### config.mk
export PLATFORM = ihp-sg13g2
export DESIGN_NAME = motion_centroid_tracker_flat
export DESIGN_NICKNAME = d
export VERILOG_FILES = /design/src/rtl/motion_centroid_tracker_if.sv /design/src/rtl/motion_centroid_tracker.sv /design/src/flat_wrapper.sv
export SDC_FILE = /design/constraint.sdc
export NUM_CORES = 1
export LEC_CHECK = 0
export BUFFER_PORTS_ARGS = -buffer_cell sg13g2_buf_2
export CAP_MARGIN = 20
export CORE_UTILIZATION = 60
export DETAILED_ROUTE_END_ITERATION = 6
export HOLD_SLACK_MARGIN = 0.15
export PLACE_DENSITY = 0.82
export SLEW_MARGIN = 20
export SYNTH_ARGS = -nofsm -noshare
export SYNTH_HDL_FRONTEND = slang
export SYNTH_SLANG_ARGS = --single-unit
### constraint.sdc
create_clock -name clk -period 2.3 [get_ports clk]
set_input_delay 0.115 -clock clk [delete_from_list [all_inputs] [get_ports clk]]
set_output_delay 0.115 -clock clk [all_outputs]
set_load 0.02 [all_outputs]
### src/rtl/motion_centroid_tracker_if.sv
// Pixel-stream / result bundle for motion_centroid_tracker.
//   master : pixel source and result consumer (compare stage + overlay side)
//   slave  : the tracker itself
// Signals:
//   DE, x_pixel, y_pixel, motion_flag  -- per-pixel stream, sampled every clk
//   com_x, com_y                       -- centroid of last valid frame
//   bbox_x_min/max, bbox_y_min/max     -- bounding box (0 when below threshold)
//   motion_count, motion_present       -- motion pixel count / threshold flag
//   frame_done, busy, overrun          -- status
interface motion_centroid_tracker_if #(
  parameter int COORD_W = 10,
  parameter int CNT_W   = 17
);
  logic               DE;
  logic [COORD_W-1:0] x_pixel;
  logic [COORD_W-1:0] y_pixel;
  logic               motion_flag;

  logic [COORD_W-1:0] com_x;
  logic [COORD_W-1:0] com_y;
  logic [COORD_W-1:0] bbox_x_min;
  logic [COORD_W-1:0] bbox_x_max;
  logic [COORD_W-1:0] bbox_y_min;
  logic [COORD_W-1:0] bbox_y_max;
  logic [CNT_W-1:0]   motion_count;
  logic               motion_present;
  logic               frame_done;
  logic               busy;
  logic               overrun;

  modport master (
    output DE, x_pixel, y_pixel, motion_flag,
    input  com_x, com_y, bbox_x_min, bbox_x_max, bbox_y_min, bbox_y_max,
    input  motion_count, motion_present, frame_done, busy, overrun
  );

  modport slave (
    input  DE, x_pixel, y_pixel, motion_flag,
    output com_x, com_y, bbox_x_min, bbox_x_max, bbox_y_min, bbox_y_max,
    output motion_count, motion_present, frame_done, busy, overrun
  );
endinterface

### src/rtl/motion_centroid_tracker.sv
// Frame-level motion centroid tracker.
// Accumulates coordinates of motion pixels inside the H_ACT x V_ACT window,
// snapshots them at the last active pixel, and divides sum/count with a
// restoring divider (x and y in parallel). Results update atomically with a
// one-cycle frame_done pulse, SUM_W+1 cycles after the last active pixel.
// Ports:
//   clk      -- pixel clock
//   reset_n  -- asynchronous active-low reset
//   bus      -- slave side of motion_centroid_tracker_if (pixel in, results out)
module motion_centroid_tracker #(
  parameter int H_ACT     = 320,
  parameter int V_ACT     = 240,
  parameter int COORD_W   = 10,
  parameter int MIN_COUNT = 4
) (
  input logic                      clk,
  input logic                      reset_n,
  motion_centroid_tracker_if.slave bus
);
  localparam int CNT_W  = $clog2(H_ACT*V_ACT+1);
  localparam int SUM_W  = $clog2(H_ACT*V_ACT) + COORD_W;
  localparam int ITER_W = $clog2(SUM_W);
  localparam logic [COORD_W-1:0] MIN_INIT = '1;
  localparam logic [COORD_W-1:0] MAX_INIT = '0;

  typedef enum logic [1:0] {IDLE, DIV, DONE} state_t;

  state_t state, state_nxt;

  // Running accumulators and their values including the current pixel.
  logic [SUM_W-1:0]   acc_sx, acc_sy, nxt_sx, nxt_sy;
  logic [CNT_W-1:0]   acc_cnt, nxt_cnt;
  logic [COORD_W-1:0] acc_xmin, acc_xmax, acc_ymin, acc_ymax;
  logic [COORD_W-1:0] nxt_xmin, nxt_xmax, nxt_ymin, nxt_ymax;

  // Snapshot; dvd_x/dvd_y start as the sums and shift into the quotients.
  logic [SUM_W-1:0]   dvd_x, dvd_y;
  logic [CNT_W-1:0]   snap_cnt;
  logic [COORD_W-1:0] snap_xmin, snap_xmax, snap_ymin, snap_ymax;
  logic [CNT_W-1:0]   rem_x, rem_y;
  logic [ITER_W-1:0]  iter;

  // Divider step signals.
  logic [CNT_W:0]     trial_x, trial_y, diff_x, diff_y;
  logic               q_x, q_y;
  logic [CNT_W-1:0]   rem_x_nxt, rem_y_nxt;
  logic [SUM_W-1:0]   dvd_x_nxt, dvd_y_nxt;

  // Output registers.
  logic [COORD_W-1:0] com_x_q, com_y_q;
  logic [COORD_W-1:0] bx_min_q, bx_max_q, by_min_q, by_max_q;
  logic [CNT_W-1:0]   count_q;
  logic               present_q, overrun_q;

  logic accept, hit, frame_end, last_iter, snap_load, load_out;

  assign accept    = bus.DE && (bus.x_pixel < COORD_W'(H_ACT)) && (bus.y_pixel < COORD_W'(V_ACT));
  assign hit       = accept && bus.motion_flag;
  assign frame_end = accept && (bus.x_pixel == COORD_W'(H_ACT-1)) && (bus.y_pixel == COORD_W'(V_ACT-1));
  assign last_iter = (iter == ITER_W'(SUM_W-1));

  always_comb begin
    // NOTE: every always_comb output gets a default first so no path can infer a latch.
    nxt_sx   = acc_sx;
    nxt_sy   = acc_sy;
    nxt_cnt  = acc_cnt;
    nxt_xmin = acc_xmin;
    nxt_xmax = acc_xmax;
    nxt_ymin = acc_ymin;
    nxt_ymax = acc_ymax;
    if (hit) begin
      nxt_sx  = acc_sx + SUM_W'(bus.x_pixel);
      nxt_sy  = acc_sy + SUM_W'(bus.y_pixel);
      nxt_cnt = acc_cnt + CNT_W'(1);
      if (bus.x_pixel < acc_xmin) nxt_xmin = bus.x_pixel;
      if (bus.x_pixel > acc_xmax) nxt_xmax = bus.x_pixel;
      if (bus.y_pixel < acc_ymin) nxt_ymin = bus.y_pixel;
      if (bus.y_pixel > acc_ymax) nxt_ymax = bus.y_pixel;
    end
  end

  // One restoring step: shift the next dividend bit into the remainder and
  // subtract the count when it fits. The remainder stays below the divisor,
  // so CNT_W bits hold it; with cnt = 0 the result is garbage but unused.
  always_comb begin
    trial_x   = {rem_x, dvd_x[SUM_W-1]};
    trial_y   = {rem_y, dvd_y[SUM_W-1]};
    diff_x    = trial_x - {1'b0, snap_cnt};
    diff_y    = trial_y - {1'b0, snap_cnt};
    q_x       = (trial_x >= {1'b0, snap_cnt});
    q_y       = (trial_y >= {1'b0, snap_cnt});
    rem_x_nxt = q_x ? diff_x[CNT_W-1:0] : trial_x[CNT_W-1:0];
    rem_y_nxt = q_y ? diff_y[CNT_W-1:0] : trial_y[CNT_W-1:0];
    dvd_x_nxt = {dvd_x[SUM_W-2:0], q_x};
    dvd_y_nxt = {dvd_y[SUM_W-2:0], q_y};
  end

  always_ff @(posedge clk or negedge reset_n) begin
    if (!reset_n) state <= IDLE;
    else          state <= state_nxt;
  end

  // Outputs are loaded on the edge that leaves the last DIV cycle, so they
  // are already valid during the DONE cycle in which frame_done is high.
  always_comb begin
    state_nxt = state;
    snap_load = 1'b0;
    load_out  = 1'b0;
    case (state)
      IDLE: if (frame_end) begin
        snap_load = 1'b1;
        state_nxt = DIV;
      end
      DIV: if (last_iter) begin
        load_out  = 1'b1;
        state_nxt = DONE;
      end
      DONE:    state_nxt = IDLE;
      default: state_nxt = IDLE;
    endcase
  end

  always_ff @(posedge clk or negedge reset_n) begin
    if (!reset_n) begin
      // NOTE: sequential state uses non-blocking assignments only, so every register sees pre-edge values.
      acc_sx    <= '0;
      acc_sy    <= '0;
      acc_cnt   <= '0;
      acc_xmin  <= MIN_INIT;
      acc_xmax  <= MAX_INIT;
      acc_ymin  <= MIN_INIT;
      acc_ymax  <= MAX_INIT;
      dvd_x     <= '0;
      dvd_y     <= '0;
      snap_cnt  <= '0;
      snap_xmin <= '0;
      snap_xmax <= '0;
      snap_ymin <= '0;
      snap_ymax <= '0;
      rem_x     <= '0;
      rem_y     <= '0;
      iter      <= '0;
      com_x_q   <= '0;
      com_y_q   <= '0;
      bx_min_q  <= '0;
      bx_max_q  <= '0;
      by_min_q  <= '0;
      by_max_q  <= '0;
      count_q   <= '0;
      present_q <= 1'b0;
      overrun_q <= 1'b0;
    end else begin
      // The frame-end pixel itself is folded in via the nxt_* values, and
      // the accumulators clear even when the frame is dropped for overrun.
      if (frame_end) begin
        acc_sx   <= '0;
        acc_sy   <= '0;
        acc_cnt  <= '0;
        acc_xmin <= MIN_INIT;
        acc_xmax <= MAX_INIT;
        acc_ymin <= MIN_INIT;
        acc_ymax <= MAX_INIT;
      end else begin
        acc_sx   <= nxt_sx;
        acc_sy   <= nxt_sy;
        acc_cnt  <= nxt_cnt;
        acc_xmin <= nxt_xmin;
        acc_xmax <= nxt_xmax;
        acc_ymin <= nxt_ymin;
        acc_ymax <= nxt_ymax;
      end

      if (frame_end && state != IDLE) overrun_q <= 1'b1;

      if (snap_load) begin
        dvd_x     <= nxt_sx;
        dvd_y     <= nxt_sy;
        snap_cnt  <= nxt_cnt;
        snap_xmin <= nxt_xmin;
        snap_xmax <= nxt_xmax;
        snap_ymin <= nxt_ymin;
        snap_ymax <= nxt_ymax;
        rem_x     <= '0;
        rem_y     <= '0;
        iter      <= '0;
      end else if (state == DIV) begin
        dvd_x <= dvd_x_nxt;
        dvd_y <= dvd_y_nxt;
        rem_x <= rem_x_nxt;
        rem_y <= rem_y_nxt;
        iter  <= iter + ITER_W'(1);
      end

      if (load_out) begin
        count_q <= snap_cnt;
        if (snap_cnt >= CNT_W'(MIN_COUNT)) begin
          com_x_q   <= dvd_x_nxt[COORD_W-1:0];
          com_y_q   <= dvd_y_nxt[COORD_W-1:0];
          bx_min_q  <= snap_xmin;
          bx_max_q  <= snap_xmax;
          by_min_q  <= snap_ymin;
          by_max_q  <= snap_ymax;
          present_q <= 1'b1;
        end else begin
          bx_min_q  <= '0;
          bx_max_q  <= '0;
          by_min_q  <= '0;
          by_max_q  <= '0;
          present_q <= 1'b0;
        end
      end
    end
  end

  assign bus.com_x          = com_x_q;
  assign bus.com_y          = com_y_q;
  assign bus.bbox_x_min     = bx_min_q;
  assign bus.bbox_x_max     = bx_max_q;
  assign bus.bbox_y_min     = by_min_q;
  assign bus.bbox_y_max     = by_max_q;
  assign bus.motion_count   = count_q;
  assign bus.motion_present = present_q;
  assign bus.overrun        = overrun_q;
  assign bus.busy           = (state == DIV);
  assign bus.frame_done     = (state == DONE);
endmodule

### src/flat_wrapper.sv
// flat-port wrapper written by rule: the top's interface ports become plain ports
module motion_centroid_tracker_flat 
#(
  parameter int H_ACT     = 320,
  parameter int V_ACT     = 240,
  parameter int COORD_W   = 10,
  parameter int MIN_COUNT = 4
)
  (clk, reset_n, bus_DE, bus_x_pixel, bus_y_pixel, bus_motion_flag, bus_com_x, bus_com_y, bus_bbox_x_min, bus_bbox_x_max, bus_bbox_y_min, bus_bbox_y_max, bus_motion_count, bus_motion_present, bus_frame_done, bus_busy, bus_overrun);
  motion_centroid_tracker_if #(.COORD_W(COORD_W), .CNT_W(17)) bus_i ();
  input logic clk;
  input logic reset_n;
  input wire logic [$bits(bus_i.DE)-1:0] bus_DE;
  input wire logic [$bits(bus_i.x_pixel)-1:0] bus_x_pixel;
  input wire logic [$bits(bus_i.y_pixel)-1:0] bus_y_pixel;
  input wire logic [$bits(bus_i.motion_flag)-1:0] bus_motion_flag;
  output wire logic [$bits(bus_i.com_x)-1:0] bus_com_x;
  output wire logic [$bits(bus_i.com_y)-1:0] bus_com_y;
  output wire logic [$bits(bus_i.bbox_x_min)-1:0] bus_bbox_x_min;
  output wire logic [$bits(bus_i.bbox_x_max)-1:0] bus_bbox_x_max;
  output wire logic [$bits(bus_i.bbox_y_min)-1:0] bus_bbox_y_min;
  output wire logic [$bits(bus_i.bbox_y_max)-1:0] bus_bbox_y_max;
  output wire logic [$bits(bus_i.motion_count)-1:0] bus_motion_count;
  output wire logic [$bits(bus_i.motion_present)-1:0] bus_motion_present;
  output wire logic [$bits(bus_i.frame_done)-1:0] bus_frame_done;
  output wire logic [$bits(bus_i.busy)-1:0] bus_busy;
  output wire logic [$bits(bus_i.overrun)-1:0] bus_overrun;
  assign bus_i.DE = bus_DE;
  assign bus_i.x_pixel = bus_x_pixel;
  assign bus_i.y_pixel = bus_y_pixel;
  assign bus_i.motion_flag = bus_motion_flag;
  assign bus_com_x = bus_i.com_x;
  assign bus_com_y = bus_i.com_y;
  assign bus_bbox_x_min = bus_i.bbox_x_min;
  assign bus_bbox_x_max = bus_i.bbox_x_max;
  assign bus_bbox_y_min = bus_i.bbox_y_min;
  assign bus_bbox_y_max = bus_i.bbox_y_max;
  assign bus_motion_count = bus_i.motion_count;
  assign bus_motion_present = bus_i.motion_present;
  assign bus_frame_done = bus_i.frame_done;
  assign bus_busy = bus_i.busy;
  assign bus_overrun = bus_i.overrun;
  motion_centroid_tracker #(.H_ACT(H_ACT), .V_ACT(V_ACT), .COORD_W(COORD_W), .MIN_COUNT(MIN_COUNT)) u_core (.clk(clk), .reset_n(reset_n), .bus(bus_i));
endmodule
* Word-level counts from Yosys, hierarchy flattened
Cells that the tools add are included.
Operators by class: eq/ne operators 7, bitwise operators 0, reductions and logical operators 11, order comparisons 9, muxes and demuxes 42, $add $sub $neg 6, $mul 0, shifts and indexed selects 0, divide/modulo/power cells 0
Operator list (count):
- 27-bit 2-to-1 mux | 8
- 10-bit 2-to-1 mux | 16
- 17-bit 2-to-1 mux | 8
- 27-bit by 10-bit adder with 27-bit output | 2
- 18-bit by 17-bit greater-or-equal comparator with 1-bit output | 2
- 17-bit subtractor | 2
- 10-bit > comparator | 2
- 10-bit < comparator | 2
- 17-bit by 1-bit adder with 17-bit output (second input constant) | 1
- 17-bit by 3-bit greater-or-equal comparator with 1-bit output (second input constant) | 1
- 10-bit by 8-bit == test with 1-bit output (second input constant) | 1
- 10-bit by 9-bit == test with 1-bit output (second input constant) | 1
- 10-bit by 8-bit < comparator with 1-bit output (second input constant) | 1
- 10-bit by 9-bit < comparator with 1-bit output (second input constant) | 1
- 5-bit 2-to-1 mux | 2
- 1-bit logical AND | 6
- 5-bit by 1-bit adder with 5-bit output (second input constant) | 1
- 5-bit == test (second input constant) | 1
- 1-bit 2-to-1 mux | 5
- 2-bit 2-to-1 mux | 2
- 2-bit by 1-bit inequality test with 1-bit output (second input constant) | 2
- 2-bit case mux with 2 select lines | 1
- 2-bit AND reduction | 2
- 2-bit nonzero test | 2
- other kinds (3) | 3
Word-level totals: logic and storage cells 102, ROM bits 0, input port bits 24, memories 0, bits in latches 0, register bits 342, RAM bits 0

* Longest topological paths before layout
depth in word-level cells 8, depth in mapped cells 16

* Worst setup path before layout
No wires, ideal clock.
path kind input to register, from input port bus_x_pixel[6], to register u_core.snap_cnt[14], data required time 2.170 ns, path buffers 5, slack 0.408 ns, data arrival time 1.762 ns, cell stages on the path 15, path through buf_4 > buf_16 > o21ai_1 > and4_1 > buf_8 > and4_1 > buf_2 > nand4_1 > nor2_1 > and3_1 > buf_8 > and4_1 > nand2_1 > xnor2_1 > o21ai_1
Between the ends: word-level cells in the longest chain between the ends 7
Ends and longest elaborated chain:
- start, declared | RTL line flat_wrapper.sv:14 | input wire logic [$bits(bus_i.x_pixel)-1:0] bus_x_pixel;
- 10-bit by 9-bit < comparator with 1-bit output | RTL line motion_centroid_tracker.sv:57 | assign accept = bus.DE && (bus.x_pixel < COORD_W'(H_ACT)) && (bus.y_pixel < COORD_W'(V_ACT));
- 1-bit logical AND (2 in a row) | RTL line motion_centroid_tracker.sv:57
- 1-bit logical AND (2 in a row) | RTL line motion_centroid_tracker.sv:59 | assign frame_end = accept && (bus.x_pixel == COORD_W'(H_ACT-1)) && (bus.y_pixel == COORD_W'(V_ACT-1));
- 1-bit 2-to-1 mux | RTL line motion_centroid_tracker.sv:110 | IDLE: if (frame_end) begin
- 1-bit 2-to-1 mux | RTL line motion_centroid_tracker.sv:109 | case (state)
- end signal, assigned | RTL line motion_centroid_tracker.sv:178 | snap_cnt <= nxt_cnt;
- end, declared | RTL line motion_centroid_tracker.sv:38 | logic [CNT_W-1:0] snap_cnt;
Several ways; a longest one is shown, not always the timed one. A chain may end at the register's enable or synchronous reset.

* Worst setup path after layout
from register u_core.acc_sx[0], to register u_core.dvd_x[20]
Between the ends: word-level cells in the longest chain between the ends 3
Ends and longest elaborated chain:
- start, declared | RTL line motion_centroid_tracker.sv:31 | logic [SUM_W-1:0] acc_sx, acc_sy, nxt_sx, nxt_sy;
- start signal, assigned | RTL line motion_centroid_tracker.sv:164 | acc_sx <= nxt_sx;
- 27-bit by 10-bit adder with 27-bit output | RTL line motion_centroid_tracker.sv:72 | nxt_sx = acc_sx + SUM_W'(bus.x_pixel);
- 27-bit 2-to-1 mux | RTL line motion_centroid_tracker.sv:71 | if (hit) begin
- 27-bit 2-to-1 mux | RTL line motion_centroid_tracker.sv:175 | if (snap_load) begin
- end signal, assigned | RTL line motion_centroid_tracker.sv:176 | dvd_x <= nxt_sx;
- end signal, assigned | RTL line motion_centroid_tracker.sv:187 | dvd_x <= dvd_x_nxt;
- end, declared | RTL line motion_centroid_tracker.sv:37 | logic [SUM_W-1:0] dvd_x, dvd_y;
No other way between the ends.

==> flow_summary_export.csv <==
group,metric,value,unit
worst_setup_path,required,2.47,ns
sta,worst_pin_slew,0.605,ns
cts,clkLatencyLatePin,0.33,ns
run_status,outcome,"finished, final reports clean",
pwr,peakVddDrop,0.00478,V
die,num_rows,62,
yosys,syn_inst,2020,
drt,drtIter0Drc,1068,
flow_run,maxCapViolCount,0,
die,die_area,0.0736,sq mm
cells_and_area,final_cell_area,0.0366,sq mm
yosys,synth_area_per_cell,16.6,sq um
die,fp.dieW,271,um
place,dpl.cell_count,2126,
drt,dr_total_vias,15600,
cells_and_area,final_cell_count_no_fill,2197,
cts,cts_root_buf,"buf_8",
cts,clk_pin_slew,0.03,ns
grt,grt_max_degree,9,
drt,routed_wl,66800,um
drt,vias_per_cell,7.10,
place,gp_congestion,0.517,
cts,numCtsBuffers,52,
sta,drv_slew,0,
drt,post-route-drc-count,0,
sta,hold_violations,0,
worst_setup_path,crit_path_end_kind,"flip-flop",
grt,grt_pass1_vias,15200,
die,io_pins,105,
pwr,p_per_area,395,mW/mm^2
yosys,synth_nets,2044,
cts,clock-sinks,342,
cells_and_area,final_nets,2217,
worst_setup_path,crit_type,"reg -> reg",
cts,cts.path.max_buffers,3,
grt,grt_pass1_wl,105000,um
yosys,synth.distinct_cells,36,
sta,slew_headroom,75.9,%
drt,first_pass_iters,5,
cells_and_area,diodes,0,
pwr,p_leak,1430,nW
worst_setup_path,cp-start-kind,"flip-flop",
sta,clock_skew,0.0139,ns
cells_and_area,drive_gt1_share,9.01,%
yosys,synth_area,0.0335,sq mm
grt,grt_usage,11.8,%
grt,antenna_found_initial,0,
worst_setup_path,arrival,2.36,ns
sta,timing.final.crit_period,2.18,ns
sta,finalCritPeriodShare,95.0,%
cts,cts_tree,"built",
die,die_h,271,um
cts,h-tree-depth,3,
drt,wire_per_inst,30.4,um
die,initial_core_util,60.7,%
sta,drv_fanout,0,
yosys,ys.warnings.count,1,
die,nWellTaps,0,
place,dp_hpwl,51800,um
pwr,finalPower,14.4,mW
worst_setup_path,crit_path_max_fanout,8,
drt,ant_nets,0,
sta,setup_viol,0,
die,coreArea,0.0552,sq mm
cells_and_area,area_delta_synth_final,9.17,%
yosys,ys_seq_area_share,50.0,%
grt,grt_overflow_total,0,
sta,max_freq,0.458,GHz
min_path,hold_path_class,"in -> reg",
cells_and_area,most-common-layout-cells,"dfrbpq_1, buf_1, o21ai_1",
yosys,synth_seq_cells,342,
place,placed_area,0.0340,sq mm
cells_and_area,final_common_cell,"dfrbpq_1",
place,io_buffers,104,
-- layout make-up --
cell class                 count  area [sq um]
fill                        2507         18700
timing repair buffer         341          2830
clock inverter                 1          7.26
inverter                     119           655
multi-input combinational   1337         13900
sequential                   342         16800
clock buffer                  57          2390
-- sequential cells by signal, indices dropped and copies added, names as in the netlist, 17 cells and up --
register / flops
u_core.acc_sy: 27
u_core.acc_sx: 27
u_core.acc_cnt: 17
u_core.dvd_y: 27
u_core.rem_y: 17
u_core.snap_cnt: 17
u_core.rem_x: 17
u_core.bus.motion_count: 17
u_core.dvd_x: 27
-- metal layers --
layer	routed length [um]	global-route usage, %	vias to the layer above
Metal5	10	0	-
Metal4	4640	0.449	2
Metal3	26800	16.7	731
Metal2	35400	31.4	7341
Metal1	-	-	7515
-- cell usage after synthesis --
library cell | count | share of area (%)
mux2_1 | 76 | 4.1
xor2_1 | 33 | 1.4
nor4_2 | 5 | 0.32
and2_1 | 25 | 0.68
a21oi_2 | 2 | 0.087
or4_1 | 12 | 0.52
buf_2 | 41 | 1.1
nand3b_1 | 4 | 0.15
inv_1 | 115 | 1.9
xnor2_1 | 111 | 4.8
a21o_1 | 23 | 0.87
nand2_1 | 129 | 2.8
inv_2 | 4 | 0.087
nand2b_2 | 1 | 0.043
and3_1 | 15 | 0.57
nor3_2 | 1 | 0.049
o21ai_1 | 185 | 5.0
nand4_1 | 52 | 1.7
a22oi_1 | 106 | 3.4
a21oi_1 | 75 | 2.0
nand2b_1 | 42 | 1.1
or3_1 | 10 | 0.38
nor2_2 | 1 | 0.032
buf_8 | 14 | 0.99
a221oi_1 | 35 | 1.5
nor4_1 | 17 | 0.55
or2_1 | 23 | 0.62
and4_1 | 6 | 0.26
buf_16 | 3 | 0.41
dfrbpq_1 | 342 | 50
nand3_1 | 74 | 2.0
nor2_1 | 178 | 3.9
nor2b_1 | 51 | 1.4
nor3_1 | 45 | 1.2
buf_4 | 20 | 0.87
buf_1 | 144 | 3.1
-- final timing paths --
| check | startpoint | end | slack (ns) | cells after the start |
|---|---|---|---|---|
| setup reg to reg | u_core.acc_sx[0] | u_core.dvd_x[20] | 0.12 | 11 |
| min in group asynchronous | reset_n | u_core.bus.com_x[9] | 0.42 | 2 |
| setup / recovery | u_core.acc_sx[0] | u_core.dvd_x[20] | 0.12 | 11 |
| hold reg to reg | u_core.bus.motion_count[4] | u_core.bus.motion_count[4] | 0.28 | 2 |
| hold / removal | bus_y_pixel[6] | u_core.acc_ymin[6] | 0.20 | 4 |
| max in group asynchronous | reset_n | u_core.snap_cnt[1] | 1.05 | 5 |
-- logic make-up (layout without fill, tap and decap cells) --
kind of cell	Yosys count	in the layout	synth area share, %
buf+inv	341	518	8.44
simple gates	691	691	18.3
compound gates	426	426	12.9
flops	342	342	50.0
xor+xnor	144	144	6.24
mux	76	76	4.12
-- repair_timing --
| action | in CTS | in global routing |
|---|---|---|
| hold buffers | 10 | 0 |
| resized for setup | 0 | 3 |
| endpoints found under the hold margin | 13 | 0 |
| setup endpoints to repair | 0 | 25 |
| setup buffers | 0 | 3 |
-- worst max-delay path, stage by stage, from the launching register on --
cell	delay, ns
dfrbpq_1	0.22
a21o_1	0.14
a221oi_1	0.11
o21ai_1	0.12
a21o_1	0.23
o21ai_1	0.19
a221oi_1	0.27
o21ai_1	0.13
buf_1	0.14
nor3_2	0.17
mux2_1	0.21
o21ai_1	0.11
-- where the power goes --
group          internal, mW  switching [mW]
clock network          3.30            1.72
logic                 0.398           0.591
registers              8.25           0.181
-- stage by stage --
stage	utilization (%)	worst slack (ns)	setup TNS, ns	hold WS, ns
floorplan	-	0.408	0	0.212
global placement	61.5	0.230	0	0.272
detailed placement	61.5	0.0724	0	0.277
CTS	66.2	0.0600	0	0.151
global route	66.2	-0.00623	-0.00623	0.193
finish	66.2	0.115	0	0.196
(Power assumes the default switching activity.)
